===== src/rtl/key_cmd_pkg.sv =====
// rtl/key_cmd_pkg.sv - shared types and constants for the key command sequencer
// Contents: sequencer state enum, HHMMSS digit index constants, digit range
// limits, and a helper that maps a digit index to its nibble position.
package key_cmd_pkg;

  typedef enum logic [2:0] {
    IDLE      = 3'd0,
    ENT_TIME  = 3'd1,
    ENT_ALARM = 3'd2,
    WAIT_CR_T = 3'd3,
    WAIT_CR_A = 3'd4
  } state_t;

  localparam logic [2:0] IDX_H10  = 3'd0;
  localparam logic [2:0] IDX_H1   = 3'd1;
  localparam logic [2:0] IDX_M10  = 3'd2;
  localparam logic [2:0] IDX_M1   = 3'd3;
  localparam logic [2:0] IDX_S10  = 3'd4;
  localparam logic [2:0] IDX_S1   = 3'd5;
  localparam logic [2:0] IDX_DONE = 3'd6;

  localparam logic [3:0] H10_MAX      = 4'd2;
  localparam logic [3:0] H1_MAX_AT_20 = 4'd3;

  // H10 sits in the top nibble, S1 in the bottom one.
  function automatic logic [4:0] nib_lsb(input logic [2:0] idx);
    case (idx)
      IDX_H10: nib_lsb = 5'd20;
      IDX_H1:  nib_lsb = 5'd16;
      IDX_M10: nib_lsb = 5'd12;
      IDX_M1:  nib_lsb = 5'd8;
      IDX_S10: nib_lsb = 5'd4;
      default: nib_lsb = 5'd0;
    endcase
  endfunction

endpackage


===== src/rtl/bcd_entry_reg.sv =====
// rtl/bcd_entry_reg.sv - six-nibble HHMMSS entry register with range checking
// Ports:
//   clk, rst   clock and synchronous active-high reset
//   clr        clear all digits and the index
//   wr_en      a digit key is offered this cycle
//   digit      offered digit value (0..9)
//   in0to5     offered digit is in 0..5
//   digits     BCD {H10,H1,M10,M1,S10,S1}
//   idx        digits accepted so far (0..6)
//   accept     the offered digit is valid for the current position
//   done       accept of the sixth digit
module bcd_entry_reg
  import key_cmd_pkg::*;
(
  input  logic        clk,
  input  logic        rst,
  input  logic        clr,
  input  logic        wr_en,
  input  logic [3:0]  digit,
  input  logic        in0to5,
  output logic [23:0] digits,
  output logic [2:0]  idx,
  output logic        accept,
  output logic        done
);

  logic range_ok;

  always_comb begin
    range_ok = 1'b0;
    case (idx)
      IDX_H10:          range_ok = (digit <= H10_MAX);
      // 20..23 is the only decade where H1 is limited.
      IDX_H1:           range_ok = (digits[23:20] != H10_MAX) || (digit <= H1_MAX_AT_20);
      IDX_M10, IDX_S10: range_ok = in0to5;
      IDX_M1, IDX_S1:   range_ok = 1'b1;
      default:          range_ok = 1'b0;
    endcase
  end

  assign accept = wr_en && range_ok;
  assign done   = accept && (idx == IDX_S1);

  always_ff @(posedge clk) begin
    if (rst || clr) begin
      digits <= '0;
      idx    <= '0;
    end else if (accept) begin
      digits[nib_lsb(idx) +: 4] <= digit;
      idx                       <= idx + 3'd1;
    end
  end

endmodule


===== src/rtl/key_cmd_seq.sv =====
// rtl/key_cmd_seq.sv - key command sequencer between key decoder and clock datapath
// Ports:
//   clk, rst          clock and synchronous active-high reset
//   charData          raw ASCII character, low nibble is the digit value
//   det_*             one-cycle decoded key strobes
//   run_en            clock counting enabled
//   alarm_en          alarm armed
//   disp_hold         display frozen
//   led_sel           selected LED
//   entry_active      an entry dialog is open
//   entry_idx         digits accepted so far
//   set_digits        BCD {H10,H1,M10,M1,S10,S1}
//   set_time_pulse    one-cycle time load strobe
//   set_alarm_pulse   one-cycle alarm load strobe
module key_cmd_seq
  import key_cmd_pkg::*;
#(
  parameter int NUM_LED       = 4,
  parameter int LED_SEL_W     = 2,
  parameter int ENTRY_TIMEOUT = 0,
  parameter int TO_W          = 32
) (
  input  logic                 clk,
  input  logic                 rst,
  input  logic [7:0]           charData,
  input  logic                 det_esc,
  input  logic                 det_num,
  input  logic                 det_num0to5,
  input  logic                 det_cr,
  input  logic                 det_atSign,
  input  logic                 det_A,
  input  logic                 det_L,
  input  logic                 det_N,
  input  logic                 det_S,
  output logic                 run_en,
  output logic                 alarm_en,
  output logic                 disp_hold,
  output logic [LED_SEL_W-1:0] led_sel,
  output logic                 entry_active,
  output logic [2:0]           entry_idx,
  output logic [23:0]          set_digits,
  output logic                 set_time_pulse,
  output logic                 set_alarm_pulse
);

  localparam logic [TO_W-1:0] TO_LAST = TO_W'(ENTRY_TIMEOUT > 0 ? ENTRY_TIMEOUT - 1 : 0);
  localparam logic [LED_SEL_W-1:0] LED_LAST = LED_SEL_W'(NUM_LED - 1);

  state_t state, state_nxt;
  logic run_nxt, alarm_nxt, hold_nxt, active_nxt, tp_nxt, ap_nxt;
  logic [LED_SEL_W-1:0] led_nxt;
  logic [TO_W-1:0] to_cnt;
  logic clr, wr_en, accept, done, timeout, in_entry, any_key;
  logic k_esc, k_cr, k_num, k_at, k_s, k_a, k_l, k_n;
  logic unused_char;

  // The decoder only raises det_num for '0'..'9', so the high nibble carries nothing.
  assign unused_char = ^charData[7:4];

  // One key acts per cycle: esc > cr > num > atSign > S > A > L > N.
  assign k_esc = det_esc;
  assign k_cr  = det_cr & ~det_esc;
  assign k_num = det_num & ~det_esc & ~det_cr;
  assign k_at  = det_atSign & ~(det_esc | det_cr | det_num);
  assign k_s   = det_S & ~(det_esc | det_cr | det_num | det_atSign);
  assign k_a   = det_A & ~(det_esc | det_cr | det_num | det_atSign | det_S);
  assign k_l   = det_L & ~(det_esc | det_cr | det_num | det_atSign | det_S | det_A);
  assign k_n   = det_N & ~(det_esc | det_cr | det_num | det_atSign | det_S | det_A | det_L);

  assign any_key  = det_esc | det_cr | det_num | det_num0to5 | det_atSign |
                    det_A | det_L | det_N | det_S;
  assign in_entry = (state != IDLE);
  assign wr_en    = k_num && ((state == ENT_TIME) || (state == ENT_ALARM));

  // Fires on the last idle cycle of the window so the abort lands exactly
  // ENTRY_TIMEOUT quiet cycles after the most recent key.
  assign timeout = (ENTRY_TIMEOUT > 0) && in_entry && !any_key && (to_cnt == TO_LAST);

  bcd_entry_reg u_entry (
    .clk    (clk),
    .rst    (rst),
    .clr    (clr),
    .wr_en  (wr_en),
    .digit  (charData[3:0]),
    .in0to5 (det_num0to5),
    .digits (set_digits),
    .idx    (entry_idx),
    .accept (accept),
    .done   (done)
  );

  always_ff @(posedge clk) begin
    if (rst) begin
      state           <= IDLE;
      run_en          <= 1'b0;
      alarm_en        <= 1'b0;
      disp_hold       <= 1'b0;
      led_sel         <= '0;
      entry_active    <= 1'b0;
      set_time_pulse  <= 1'b0;
      set_alarm_pulse <= 1'b0;
    end else begin
      state           <= state_nxt;
      run_en          <= run_nxt;
      alarm_en        <= alarm_nxt;
      disp_hold       <= hold_nxt;
      led_sel         <= led_nxt;
      entry_active    <= active_nxt;
      set_time_pulse  <= tp_nxt;
      set_alarm_pulse <= ap_nxt;
    end
  end

  always_ff @(posedge clk) begin
    if (rst || !in_entry || any_key || (ENTRY_TIMEOUT == 0)) begin
      to_cnt <= '0;
    end else begin
      to_cnt <= to_cnt + TO_W'(1);
    end
  end

  always_comb begin
    state_nxt  = state;
    run_nxt    = run_en;
    alarm_nxt  = alarm_en;
    hold_nxt   = disp_hold;
    led_nxt    = led_sel;
    active_nxt = entry_active;
    tp_nxt     = 1'b0;
    ap_nxt     = 1'b0;
    clr        = 1'b0;
    case (state)
      IDLE: begin
        // Also drops entry_active in the cycle after a load pulse.
        active_nxt = 1'b0;
        if (k_esc) begin
          state_nxt  = ENT_TIME;
          clr        = 1'b1;
          active_nxt = 1'b1;
        end else if (k_cr) begin
          run_nxt = 1'b0;
        end else if (k_at) begin
          state_nxt  = ENT_ALARM;
          clr        = 1'b1;
          active_nxt = 1'b1;
        end else if (k_s) begin
          run_nxt = 1'b1;
        end else if (k_a) begin
          alarm_nxt = ~alarm_en;
        end else if (k_l) begin
          hold_nxt = ~disp_hold;
        end else if (k_n) begin
          led_nxt = (led_sel == LED_LAST) ? '0 : led_sel + LED_SEL_W'(1);
        end
      end
      ENT_TIME, ENT_ALARM: begin
        if (k_esc || timeout) begin
          state_nxt  = IDLE;
          active_nxt = 1'b0;
        end else if (done) begin
          state_nxt = (state == ENT_TIME) ? WAIT_CR_T : WAIT_CR_A;
        end
      end
      WAIT_CR_T, WAIT_CR_A: begin
        if (k_esc || timeout) begin
          state_nxt  = IDLE;
          active_nxt = 1'b0;
        end else if (k_cr) begin
          // set_digits is untouched until the next entry, so it is stable with the pulse.
          tp_nxt    = (state == WAIT_CR_T);
          ap_nxt    = (state == WAIT_CR_A);
          state_nxt = IDLE;
        end
      end
      default: begin
        state_nxt  = IDLE;
        active_nxt = 1'b0;
      end
    endcase
  end

endmodule


===== config.mk =====
export PLATFORM = asap7
export DESIGN_NAME = key_cmd_seq
export DESIGN_NICKNAME = d
export VERILOG_FILES = /design/src/rtl/key_cmd_pkg.sv /design/src/rtl/bcd_entry_reg.sv /design/src/rtl/key_cmd_seq.sv
export SDC_FILE = /design/constraint.sdc
export NUM_CORES = 1
export LEC_CHECK = 0
export BUFFER_PORTS_ARGS = -buffer_cell BUFx2_ASAP7_75t_R
export CAP_MARGIN = 20
export CORE_ASPECT_RATIO = 1.25
export CORE_UTILIZATION = 35
export CORNER = BC
export CTS_CLUSTER_SIZE = 12
export DETAILED_ROUTE_END_ITERATION = 10
export GPL_ROUTABILITY_DRIVEN = 0
export REMOVE_ABC_BUFFERS = 1
export SETUP_SLACK_MARGIN = 5.0
export SYNTH_ARGS = -nofsm -noshare
export SYNTH_HDL_FRONTEND = slang
export SYNTH_SLANG_ARGS = --single-unit
export TNS_END_PERCENT = 1

===== constraint.sdc =====
# times in ps, capacitances in fF
create_clock -name clk -period 250 [get_ports clk]
set_clock_uncertainty 5 [all_clocks]
set_input_delay 25 -clock clk [delete_from_list [all_inputs] [get_ports clk]]
set_output_delay 25 -clock clk [all_outputs]
set_load 2 [all_outputs]

# [Word level (Yosys, flattened, before mapping)]
# Index checks and enable logic that the tools add are counted.
[word_totals] out_inout_bits=35 ff_bits=38 input_bits=19
[classes] reduce_logical=20 n_bitwise=29 mux=24 order_cmp=2 n_eq_ne=17 n_addsub=3 shifts=2
[op_table] operator="case mux 5 bit (5 select lines)" n=1
[op_table] operator="bitwise mux 24 bit" n=1
[op_table] operator="two-way mux 3 bit" n=8
[op_table] operator="variable shift 4 x 7 -> 24 bit, first input constant" n=1
[op_table] operator="variable part select 4 x 7 -> 24 bit" n=1
[op_table] operator="NOT 1 bit" n=15
[op_table] operator="== test 3 x 2 -> 1 bit, second input constant" n=4
[op_table] operator="inequality test 3 bit, second input constant" n=4
[op_table] operator="two-way mux 5 bit" n=2
[op_table] operator="== test 3 bit, second input constant" n=3
[op_table] operator="case mux 3 bit (3 select lines)" n=1
[op_table] operator="bitwise AND 1 bit" n=8
[op_table] operator="<= comparator 4 x 2 -> 1 bit, second input constant" n=2
[op_table] operator="two-way mux 1 bit" n=8
[op_table] operator="AND reduction 4 bit" n=2
[op_table] operator="AND reduction 8 bit" n=1
[op_table] operator="OR reduction 2 bit" n=4
[op_table] operator="OR reduction 4 bit" n=2
[op_table] operator="negator 5 -> 7 bit" n=1
[op_table] operator="AND reduction 7 bit" n=1
[op_table] operator="== test 3 x 1 -> 1 bit, second input constant" n=2
[op_table] operator="zero test 3 bit" n=2
[op_table] operator="bitwise OR 1 bit" n=6
[op_table] operator="AND reduction 6 bit" n=1
[op_table] operator="12 further kinds" n=16

# [Depth between registers and ports, before layout]
# Gate-level depths: netlist of run 1.
[depth] word_depth=13 ltp_mapped=9 ltp_nobuf=6

# [Hierarchy]
# From an unflattened synthesis of run 1, not the netlist that was laid out.
[unflattened] hier_cells=241 area_unflattened_um2=29.014
[by_module_without_submodules] mod="bcd_entry_reg" seq_area_each_um2=7.873 cells_each=153 area_each_um2=19.012 instances=1
[by_module_without_submodules] mod="key_cmd_seq" seq_area_each_um2=3.208 cells_each=88 area_each_um2=10.002 instances=1

# [Worst setup path after synthesis of run 1]
# No wires, ideal clock.
[synth_path] path_type="register -> register" from="register u_entry.idx[0]" to="register u_entry.digits[2]" stages_incl_launch_ff=10 setup_ps=15.2 arrival_time_ps=205.1 synth_period_minus_slack_ps=225.3 path_slack_ps=24.7 required_ps=229.8 cell_sequence="DFFHQNx1 -> BUFx6f -> NAND2x1 -> OR4x1 -> OA211x2 -> BUFx6f -> OR4x1 -> BUFx6f -> NAND2x1 -> OA211x2"
[synth_via] elab_chain_len=7 elab_cells_between_ends=17
[synth_rtl] element="start: declaration" line_no="bcd_entry_reg.sv:22" source="output logic [2:0] idx,"
[synth_rtl] element="start signal: assignment" line_no="bcd_entry_reg.sv:50" source="idx <= idx + 3'd1;"
[synth_rtl] element="== test 3 bit (tied with other cells)" line_no="key_cmd_pkg.sv:27, bcd_entry_reg.sv:31"
[synth_rtl] element="case mux 5 bit (5 select lines)" line_no="key_cmd_pkg.sv:27" source="case (idx)"
[synth_rtl] element="two-way mux 5 bit" line_no="bcd_entry_reg.sv:48" source="end else if (accept) begin"
[synth_rtl] element="two-way mux 5 bit" line_no="bcd_entry_reg.sv:45" source="if (rst || clr) begin"
[synth_rtl] element="negator 5 -> 7 bit" line_no="bcd_entry_reg.sv:49" source="digits[nib_lsb(idx) +: 4] <= digit;"
[synth_rtl] element="variable part select 4 x 7 -> 24 bit / variable shift 4 x 7 -> 24 bit (equally long branches)" line_no="bcd_entry_reg.sv:49"
[synth_rtl] element="bitwise mux 24 bit" line_no="bcd_entry_reg.sv:49"
[synth_rtl] element="end signal: indexed assignment" line_no="bcd_entry_reg.sv:49"
[synth_rtl] element="end: declaration" line_no="bcd_entry_reg.sv:21" source="output logic [23:0] digits,"
# Parallel ways exist; a longest one is shown, timed or not. The select of a mux whose other input is x is not followed.
# A chain may end at the register's enable or synchronous reset.

# [Worst setup path in the final report of run 1]
[layout_path] from="register state[1]" to="register u_entry.digits[4]"
[layout_via] elab_chain_len=4 elab_cells_between_ends=8
[layout_rtl] element="start: declaration" line_no="key_cmd_seq.sv:49" source="state_t state, state_nxt;"
[layout_rtl] element="start signal: assignment" line_no="key_cmd_seq.sv:103" source="state <= state_nxt;"
[layout_rtl] element="== test 3 x 1 -> 1 bit / == test 3 x 2 -> 1 bit (equally long branches)" line_no="key_cmd_seq.sv:73" source="assign wr_en = k_num && ((state == ENT_TIME) || (state == ENT_ALARM));"
[layout_rtl] element="logical OR 1 bit" line_no="key_cmd_seq.sv:73"
[layout_rtl] element="logical AND 1 bit" line_no="key_cmd_seq.sv:73"
[layout_rtl] element="logical AND 1 bit" line_no="bcd_entry_reg.sv:41" source="assign accept = wr_en && range_ok;"
# Parallel ways exist; a longest one is shown, timed or not.

==> impl_metrics.json, run 1 <==
{
  "run_status": "completed",
  "slew_viol_final": 0,
  "synth_area_sq_um": 27.4,
  "synth_simple_gate_area_share_pct": 28.2,
  "ant_nets": 0,
  "area_delta_synth_final_pct": 21.6,
  "tightest_slew_ps": 78.0,
  "core-area_sq_um": 76.1,
  "clockBufferDepth": 2,
  "synth-seq-area-share_pct": 40.5,
  "fp.dieH_um": 11.9,
  "grt_busiest_layer": "M2",
  "setup_viol": 0,
  "ys_ff_latch": 38,
  "synthTopCellsByCount": "INVx1, DFFHQNx1, AND3x1",
  "whs_ps": 4.22,
  "synth_flop_cell": "DFFHQNx1",
  "numCtsBuffers": 5,
  "fillers": 427,
  "reg2reg_depth": 6,
  "drt-vias-per-instance": 5.80,
  "avgSynthCellArea_sq_um": 0.122,
  "startpoint_type": "flop",
  "gr-usage-m2_pct": 11.9,
  "r2r_end": "u_entry.digits[4]",
  "cts.clk_slew.worst_paths_ps": 25,
  "synth_compound_area_share_pct": 15.4,
  "remaining_drc_errors": 0,
  "synthXorXnorAreaFrac_pct": 3.57,
  "insertion_delay_ps": 38,
  "portBuffers": 49,
  "rsz0062_at_grt": "false",
  "max-slew-margin-rel_pct": 75.6,
  "row_count": 36,
  "placed_area_sq_um": 32.3,
  "clkSinkCount": 38,
  "power_density_nw_per_um2": 13300,
  "critPathMaxFanout": 8,
  "yosysTopAreaCellShare_pct": 40.5,
  "grt-ovfl-total": 0,
  "cp.arrival_ps": 261,
  "nNetsFinal": 295,
  "end_kind": "flop",
  "r2r_setup_slack_ps": 15,
  "stdcell_area_sq_um": 33.3,
  "htree_levels": 2,
  "synth_comb_area_leader": "simple AND/OR/NAND/NOR gates",
  "hpwl_um": 406,
  "grt_pass1_wl_um": 839,
  "reg2reg_from": "state[1]",
  "leakagePower_uw": 0.0209,
  "grt_pass1_vias": 1915,
  "hold_viol": 0,
  "setup_slack_ps": 14.8,
  "via_count": 2023,
  "wire_per_inst_um": 1.50,
  "cts-root-buf": "BUFx2",
  "drt_iter0_drc": 41,
  "finalCriticalPeriod_ps": 235,
  "hold_start": "rst",
  "maxCapViolCount": 0,
  "hold_path_depth": 3,
  "preCtsSetupSlack_ps": 5.86,
  "critPathRequiredTime_ps": 276,
  "whs_endpoint": "entry_active",
  "die_width_um": 9.91,
  "pin_count": 54,
  "worstSetupPathType": "reg2reg",
  "grtUsageTotal_pct": 5.53,
  "cts_tree": "done",
  "hold_path.class": "in2reg",
  "start_util_pct": 35.9,
  "netlist_top_cells_area": "DFFHQNx1, OA211x2, INVx1",
  "total_power_uw": 444,
  "syn_inst": 224,
  "diodes": 0,
  "fin_crit_sh_pct": 94.1,
  "ys_async_sr_fraction_pct": 0,
  "grt_max_degree": 16,
  "grtUsagem4_pct": 2.24,
  "yosys_warnings": 1,
  "critPathLaunch": "state[1]",
  "die-area_sq_um": 118,
  "firstDrtPassIters": 3,
  "drive_gt1_share_pct": 40.8,
  "synth.most_common_cell": "INVx1",
  "synthAdderAreaFrac_pct": 0,
  "routed_wl_um": 522,
  "vdd_drop_max_v": 0.00356,
  "grtUsagem3_pct": 10.8,
  "netlist.top_cell.by_area": "DFFHQNx1",
  "max_freq_mhz": 4250,
  "final.setup.tns_ps": 0,
  "synth_cell_types": 31
}
cell type report:
cell class	count	area, sq um	share of cell area [%]
multi-input cells	126	12.9	38.8
flip-flops and latches	38	11.1	33.3
repair buffers	57	4.24	12.8
inverters	48	2.14	6.44
well taps	72	2.10	6.31
clock buffers	8	0.787	2.37
critical path, stage by stage, from the launching register on:
cell and delay, ps:
DFFHQNx1 56, XOR2x2 32, AND3x1 28, NAND3x1 20, OR4x1 49, NAND2x1 14
OA211x2 21
stage by stage:
step	cells	util, %
global placement	339	42.5
detailed placement	339	42.5
global route	349	43.7
finish	349	43.7
CTS	349	43.7
floorplan	212	-
state kept, by name, summed over array words and instances, names as in the netlist:
signal	count
u_entry.digits	24
u_entry.idx	3
entry_active	1
run_en	1
alarm_en	1
disp_hold	1
state	3
led_sel	2
set_alarm_pulse	1
set_time_pulse	1
power breakdown:
group          switching, uW  internal, uW  leakage [uW]
combinational           33.4          30.8        0.0140
clock                   75.1          68.6      0.000576
sequential              3.93           232       0.00626
repair_timing:
item,4_1_cts,5_1_grt
setup buffers,0,0
hold buffers,2,0
endpoints found under the setup margin,0,6
hold endpoints to repair,2,0
resized for setup,0,1
kinds of logic (layout without fill, tap and decap cells):
| family | Yosys count | after routing |
|---|---|---|
| buf+inv | 60 | 113 |
| simple gates | 82 | 82 |
| xor+xnor | 6 | 6 |
| compound gates | 38 | 38 |
| flops | 38 | 38 |
metal layers:
| metal | share of wire, % | up-vias | wire length (um) |
|---|---|---|---|
| M1 | - | 847 | - |
| M2 | 40 | 1026 | 210 |
| M3 | 46 | 126 | 241 |
| M4 | 9.4 | 24 | 49 |
| M5 | 3.8 | 0 | 20 |
| M6 | 0 | 0 | 0 |
| M7 | 0 | - | 0 |
cells in the final DEF (no fill, tap or decap):
| cell | count |
|---|---|
| BUFx2 | 57 |
| INVx1 | 45 |
| DFFHQNx1 | 38 |
| AND3x1 | 20 |
| OA211x2 | 17 |
| NAND2x1 | 15 |
| AND2x2 | 10 |
| AO21x1 | 10 |
| AND5x1 | 6 |
| NOR2x1 | 6 |
| BUFx3 | 6 |
| OR3x1 | 5 |
| OR2x2 | 5 |
| OR4x1 | 5 |
| OR5x1 | 4 |
| INVx2 | 3 |
| OR4x2 | 3 |
| XNOR2x2 | 3 |
| XOR2x2 | 2 |
| OAI21x1 | 2 |
| AOI21x1 | 2 |
| OA21x2 | 2 |
| AOI211x1 | 2 |
| AO21x2 | 2 |
| NAND3x1 | 1 |
| AND3x2 | 1 |
| XNOR2x1 | 1 |
| AND4x1 | 1 |
| AO32x1 | 1 |
| BUFx12 | 1 |
| BUFx4f | 1 |
worst max path at each step:
| stage | slack (ps) | end |
|---|---|---|
| after floorplan | 13 | u_entry.digits[0] |
| after global placement | 7 | state[1] |
| after detailed placement | 6 | state[1] |
| after CTS | 8 | u_entry.digits[1] |
| after global routing | 10 | u_entry.digits[0] |
| final | 15 | u_entry.digits[4] |
No activity file was read; power rests on OpenSTA's default activity.
==> inputs of run 2 (changes only) <==
ABC_AREA = 1   (was unset)
==> run 2 against run 1 <==
Final cell count rose by 9.5%; global-route usage fell by 0.34 points; sequential cell count is the same; total power rose by 17%; register-to-register slack better by 4 ps; via count down 0.74%; largest cell class unchanged; largest power group unchanged.
==> impl_metrics.json, run 2 <==
{
  "finalCriticalPeriod_ps": 231,
  "portBuffers": 49,
  "p_comb_share_pct": 21.9,
  "ant_nets": 0,
  "worstSetupPathType": "reg2reg",
  "end_kind": "flop",
  "firstDrtPassIters": 3,
  "synth_compound_area_share_pct": 24.4,
  "synthAdderAreaFrac_pct": 0,
  "critPathLaunch": "u_entry.idx[1]",
  "clkSinkCount": 38,
  "cts_tree": "done",
  "wire_per_inst_um": 1.34,
  "switchingPower_uw": 158,
  "max_flop_register": "u_entry.digits",
  "die-area_sq_um": 134,
  "startpoint_type": "flop",
  "leakagePower_uw": 0.0218,
  "htree_levels": 2,
  "remaining_drc_errors": 0,
  "grt-ovfl-total": 0,
  "routed_wl_um": 512,
  "drive_gt1_share_pct": 30.3,
  "yosys_warnings": 1,
  "hpwl_um": 430,
  "netlist_top_cells_area": "DFFHQNx1, AOI21x1, INVx1",
  "setup_viol": 0,
  "run_status": "completed",
  "grt_pass1_wl_um": 891,
  "core-area_sq_um": 89.3,
  "intPower_uw": 360,
  "yosysTopAreaCellShare_pct": 34.8,
  "cts-root-buf": "BUFx2",
  "grtUsageTotal_pct": 5.19,
  "insertion_delay_ps": 40,
  "postLayoutCoreUtil_pct": 42.4,
  "power_frac_clock_pct": 31.5,
  "avgSynthCellArea_sq_um": 0.128,
  "whs_ps": 2.08,
  "maxCapViolCount": 0,
  "critPathMaxFanout": 8,
  "diodes": 0,
  "total_power_uw": 518,
  "row_count": 39,
  "synth_simple_gate_area_share_pct": 26.7,
  "fin_crit_sh_pct": 92.5,
  "synth_cell_types": 29,
  "reg.largest.list": "u_entry.digits (24), state (3), u_entry.idx (3)",
  "rsz0062_at_grt": "false",
  "synth_flop_cell": "DFFHQNx1",
  "vdd_drop_max_v": 0.00413,
  "cts.clk_slew.worst_paths_ps": 28,
  "nNetsFinal": 322,
  "syn_inst": 249,
  "crit_chain": "BUFx3 -> NAND3x2 -> AOI21x1 -> INVx2 -> AOI21x1 -> BUFx6f -> NAND2x2 -> NOR2x1 -> AOI211x1",
  "synthTopCellsByCount": "INVx1, DFFHQNx1, AOI21x1",
  "grt_pass1_vias": 2019,
  "drt_iter0_drc": 18,
  "reg2reg_from": "u_entry.idx[1]",
  "fp.dieH_um": 12.7,
  "max-slew-margin-rel_pct": 69.4,
  "power_density_nw_per_um2": 13700,
  "grt_max_degree": 16,
  "numCtsBuffers": 5,
  "synth_comb_area_leader": "simple AND/OR/NAND/NOR gates",
  "synth_area_sq_um": 31.9,
  "hold_viol": 0,
  "synthXorXnorAreaFrac_pct": 1.05,
  "final_common_cell": "BUFx2",
  "cts_resized": 0,
  "synth-seq-area-share_pct": 34.8,
  "largest_reg_flops": 24,
  "die_width_um": 10.5,
  "area_delta_synth_final_pct": 18.8,
  "drt-vias-per-instance": 5.26,
  "critPathRequiredTime_ps": 273,
  "r2r_setup_slack_ps": 19,
  "hold_path.class": "in2reg",
  "max_stage_delay_ps": 59,
  "cpMostUsedCell": "AOI21x1",
  "slew_viol_final": 0,
  "start_util_pct": 35.7,
  "final.setup.tns_ps": 0,
  "layout_common_cells": "BUFx2, INVx1, DFFHQNx1",
  "cp.arrival_ps": 254,
  "max_freq_mhz": 4330,
  "cp_slowest_cell": "DFFHQNx1",
  "power_frac_seq_pct": 46.6,
  "via_count": 2008,
  "ys_ff_latch": 38,
  "pin_count": 54,
  "synth.most_common_cell": "INVx1",
  "ys_async_sr_fraction_pct": 0,
  "hold_start": "charData[2]",
  "netlist.top_cell.by_area": "DFFHQNx1",
  "power.share.switching_pct": 30.5,
  "clockBufferDepth": 2,
  "tightest_slew_ps": 98.0
}
[run 2: changes by cell type after synthesis, sizes merged, moves of 9 or more]
cell / change
AOI211: +9
AOI21: +21
INV: +9
OA211: -17
NOR2: +18
OAI21: +17
[run 2: stage by stage]
step	std cells	area [sq um]	setup slack [ps]
after floorplan	238	30.3	16.7
after global placement	372	36.8	24.0
after detailed placement	372	36.8	21.9
after CTS	382	37.9	17.6
after global routing	382	37.9	7.65
final	382	37.9	18.8
[run 2: layer usage]
| metal | global-route usage, % | share of wire [%] | wire length, um |
|---|---|---|---|
| M7 | 0 | 0 | 0 |
| M6 | 0 | 0 | 0 |
| M5 | 2.00 | 3.9 | 20 |
| M4 | 2.40 | 7.4 | 38 |
| M3 | 10.6 | 50 | 256 |
| M2 | 10.3 | 38 | 196 |
[run 2: logic make-up after synthesis]
group,after synthesis
AOI/OAI and AO/OA,63
xor gates and xnor gates,2
buffers and inverters,68
DFF,38
and+or+nand+nor,78
[run 2: final cells by class]
type,count,area [sq um]
Tap cell,78,2.27
Timing Repair Buffer,58,4.39
Clock inverter,1,0.0729
Sequential cell,38,11.1
Fill cell,465,51.4
Inverter,57,2.60
Clock buffer,7,0.831
Multi-Input combinational cell,143,16.6
[run 2: final timing paths]
| path | to | depth (start not counted) |
|---|---|---|
| worst max-delay path | u_entry.digits[19] | 9 |
| worst min-delay path | u_entry.digits[6] | 3 |
| worst max register to register | u_entry.digits[19] | 9 |
| worst min register to register | u_entry.digits[9] | 1 |
[run 2: repair_timing]
item,in CTS,in global routing
hold buffers,2,0
setup buffers,0,0
endpoints found under the hold margin,8,0
[run 2: power groups by stage]
stage / Clock (uW) / Combinational (uW) / Sequential, uW
after floorplan: 0 / 89.4 / 250
after global placement: 0 / 113 / 250
after detailed placement: 0 / 114 / 250
after CTS: 167 / 115 / 241
after global routing: 174 / 120 / 242
final: 163 / 114 / 241
[run 2: worst max-delay path: cells and delay by family, from the launching register on]
family	cells	cell delay [ps]
buf+inv	3	59
simple gates	3	44
compound gates	3	50
flops	1	59
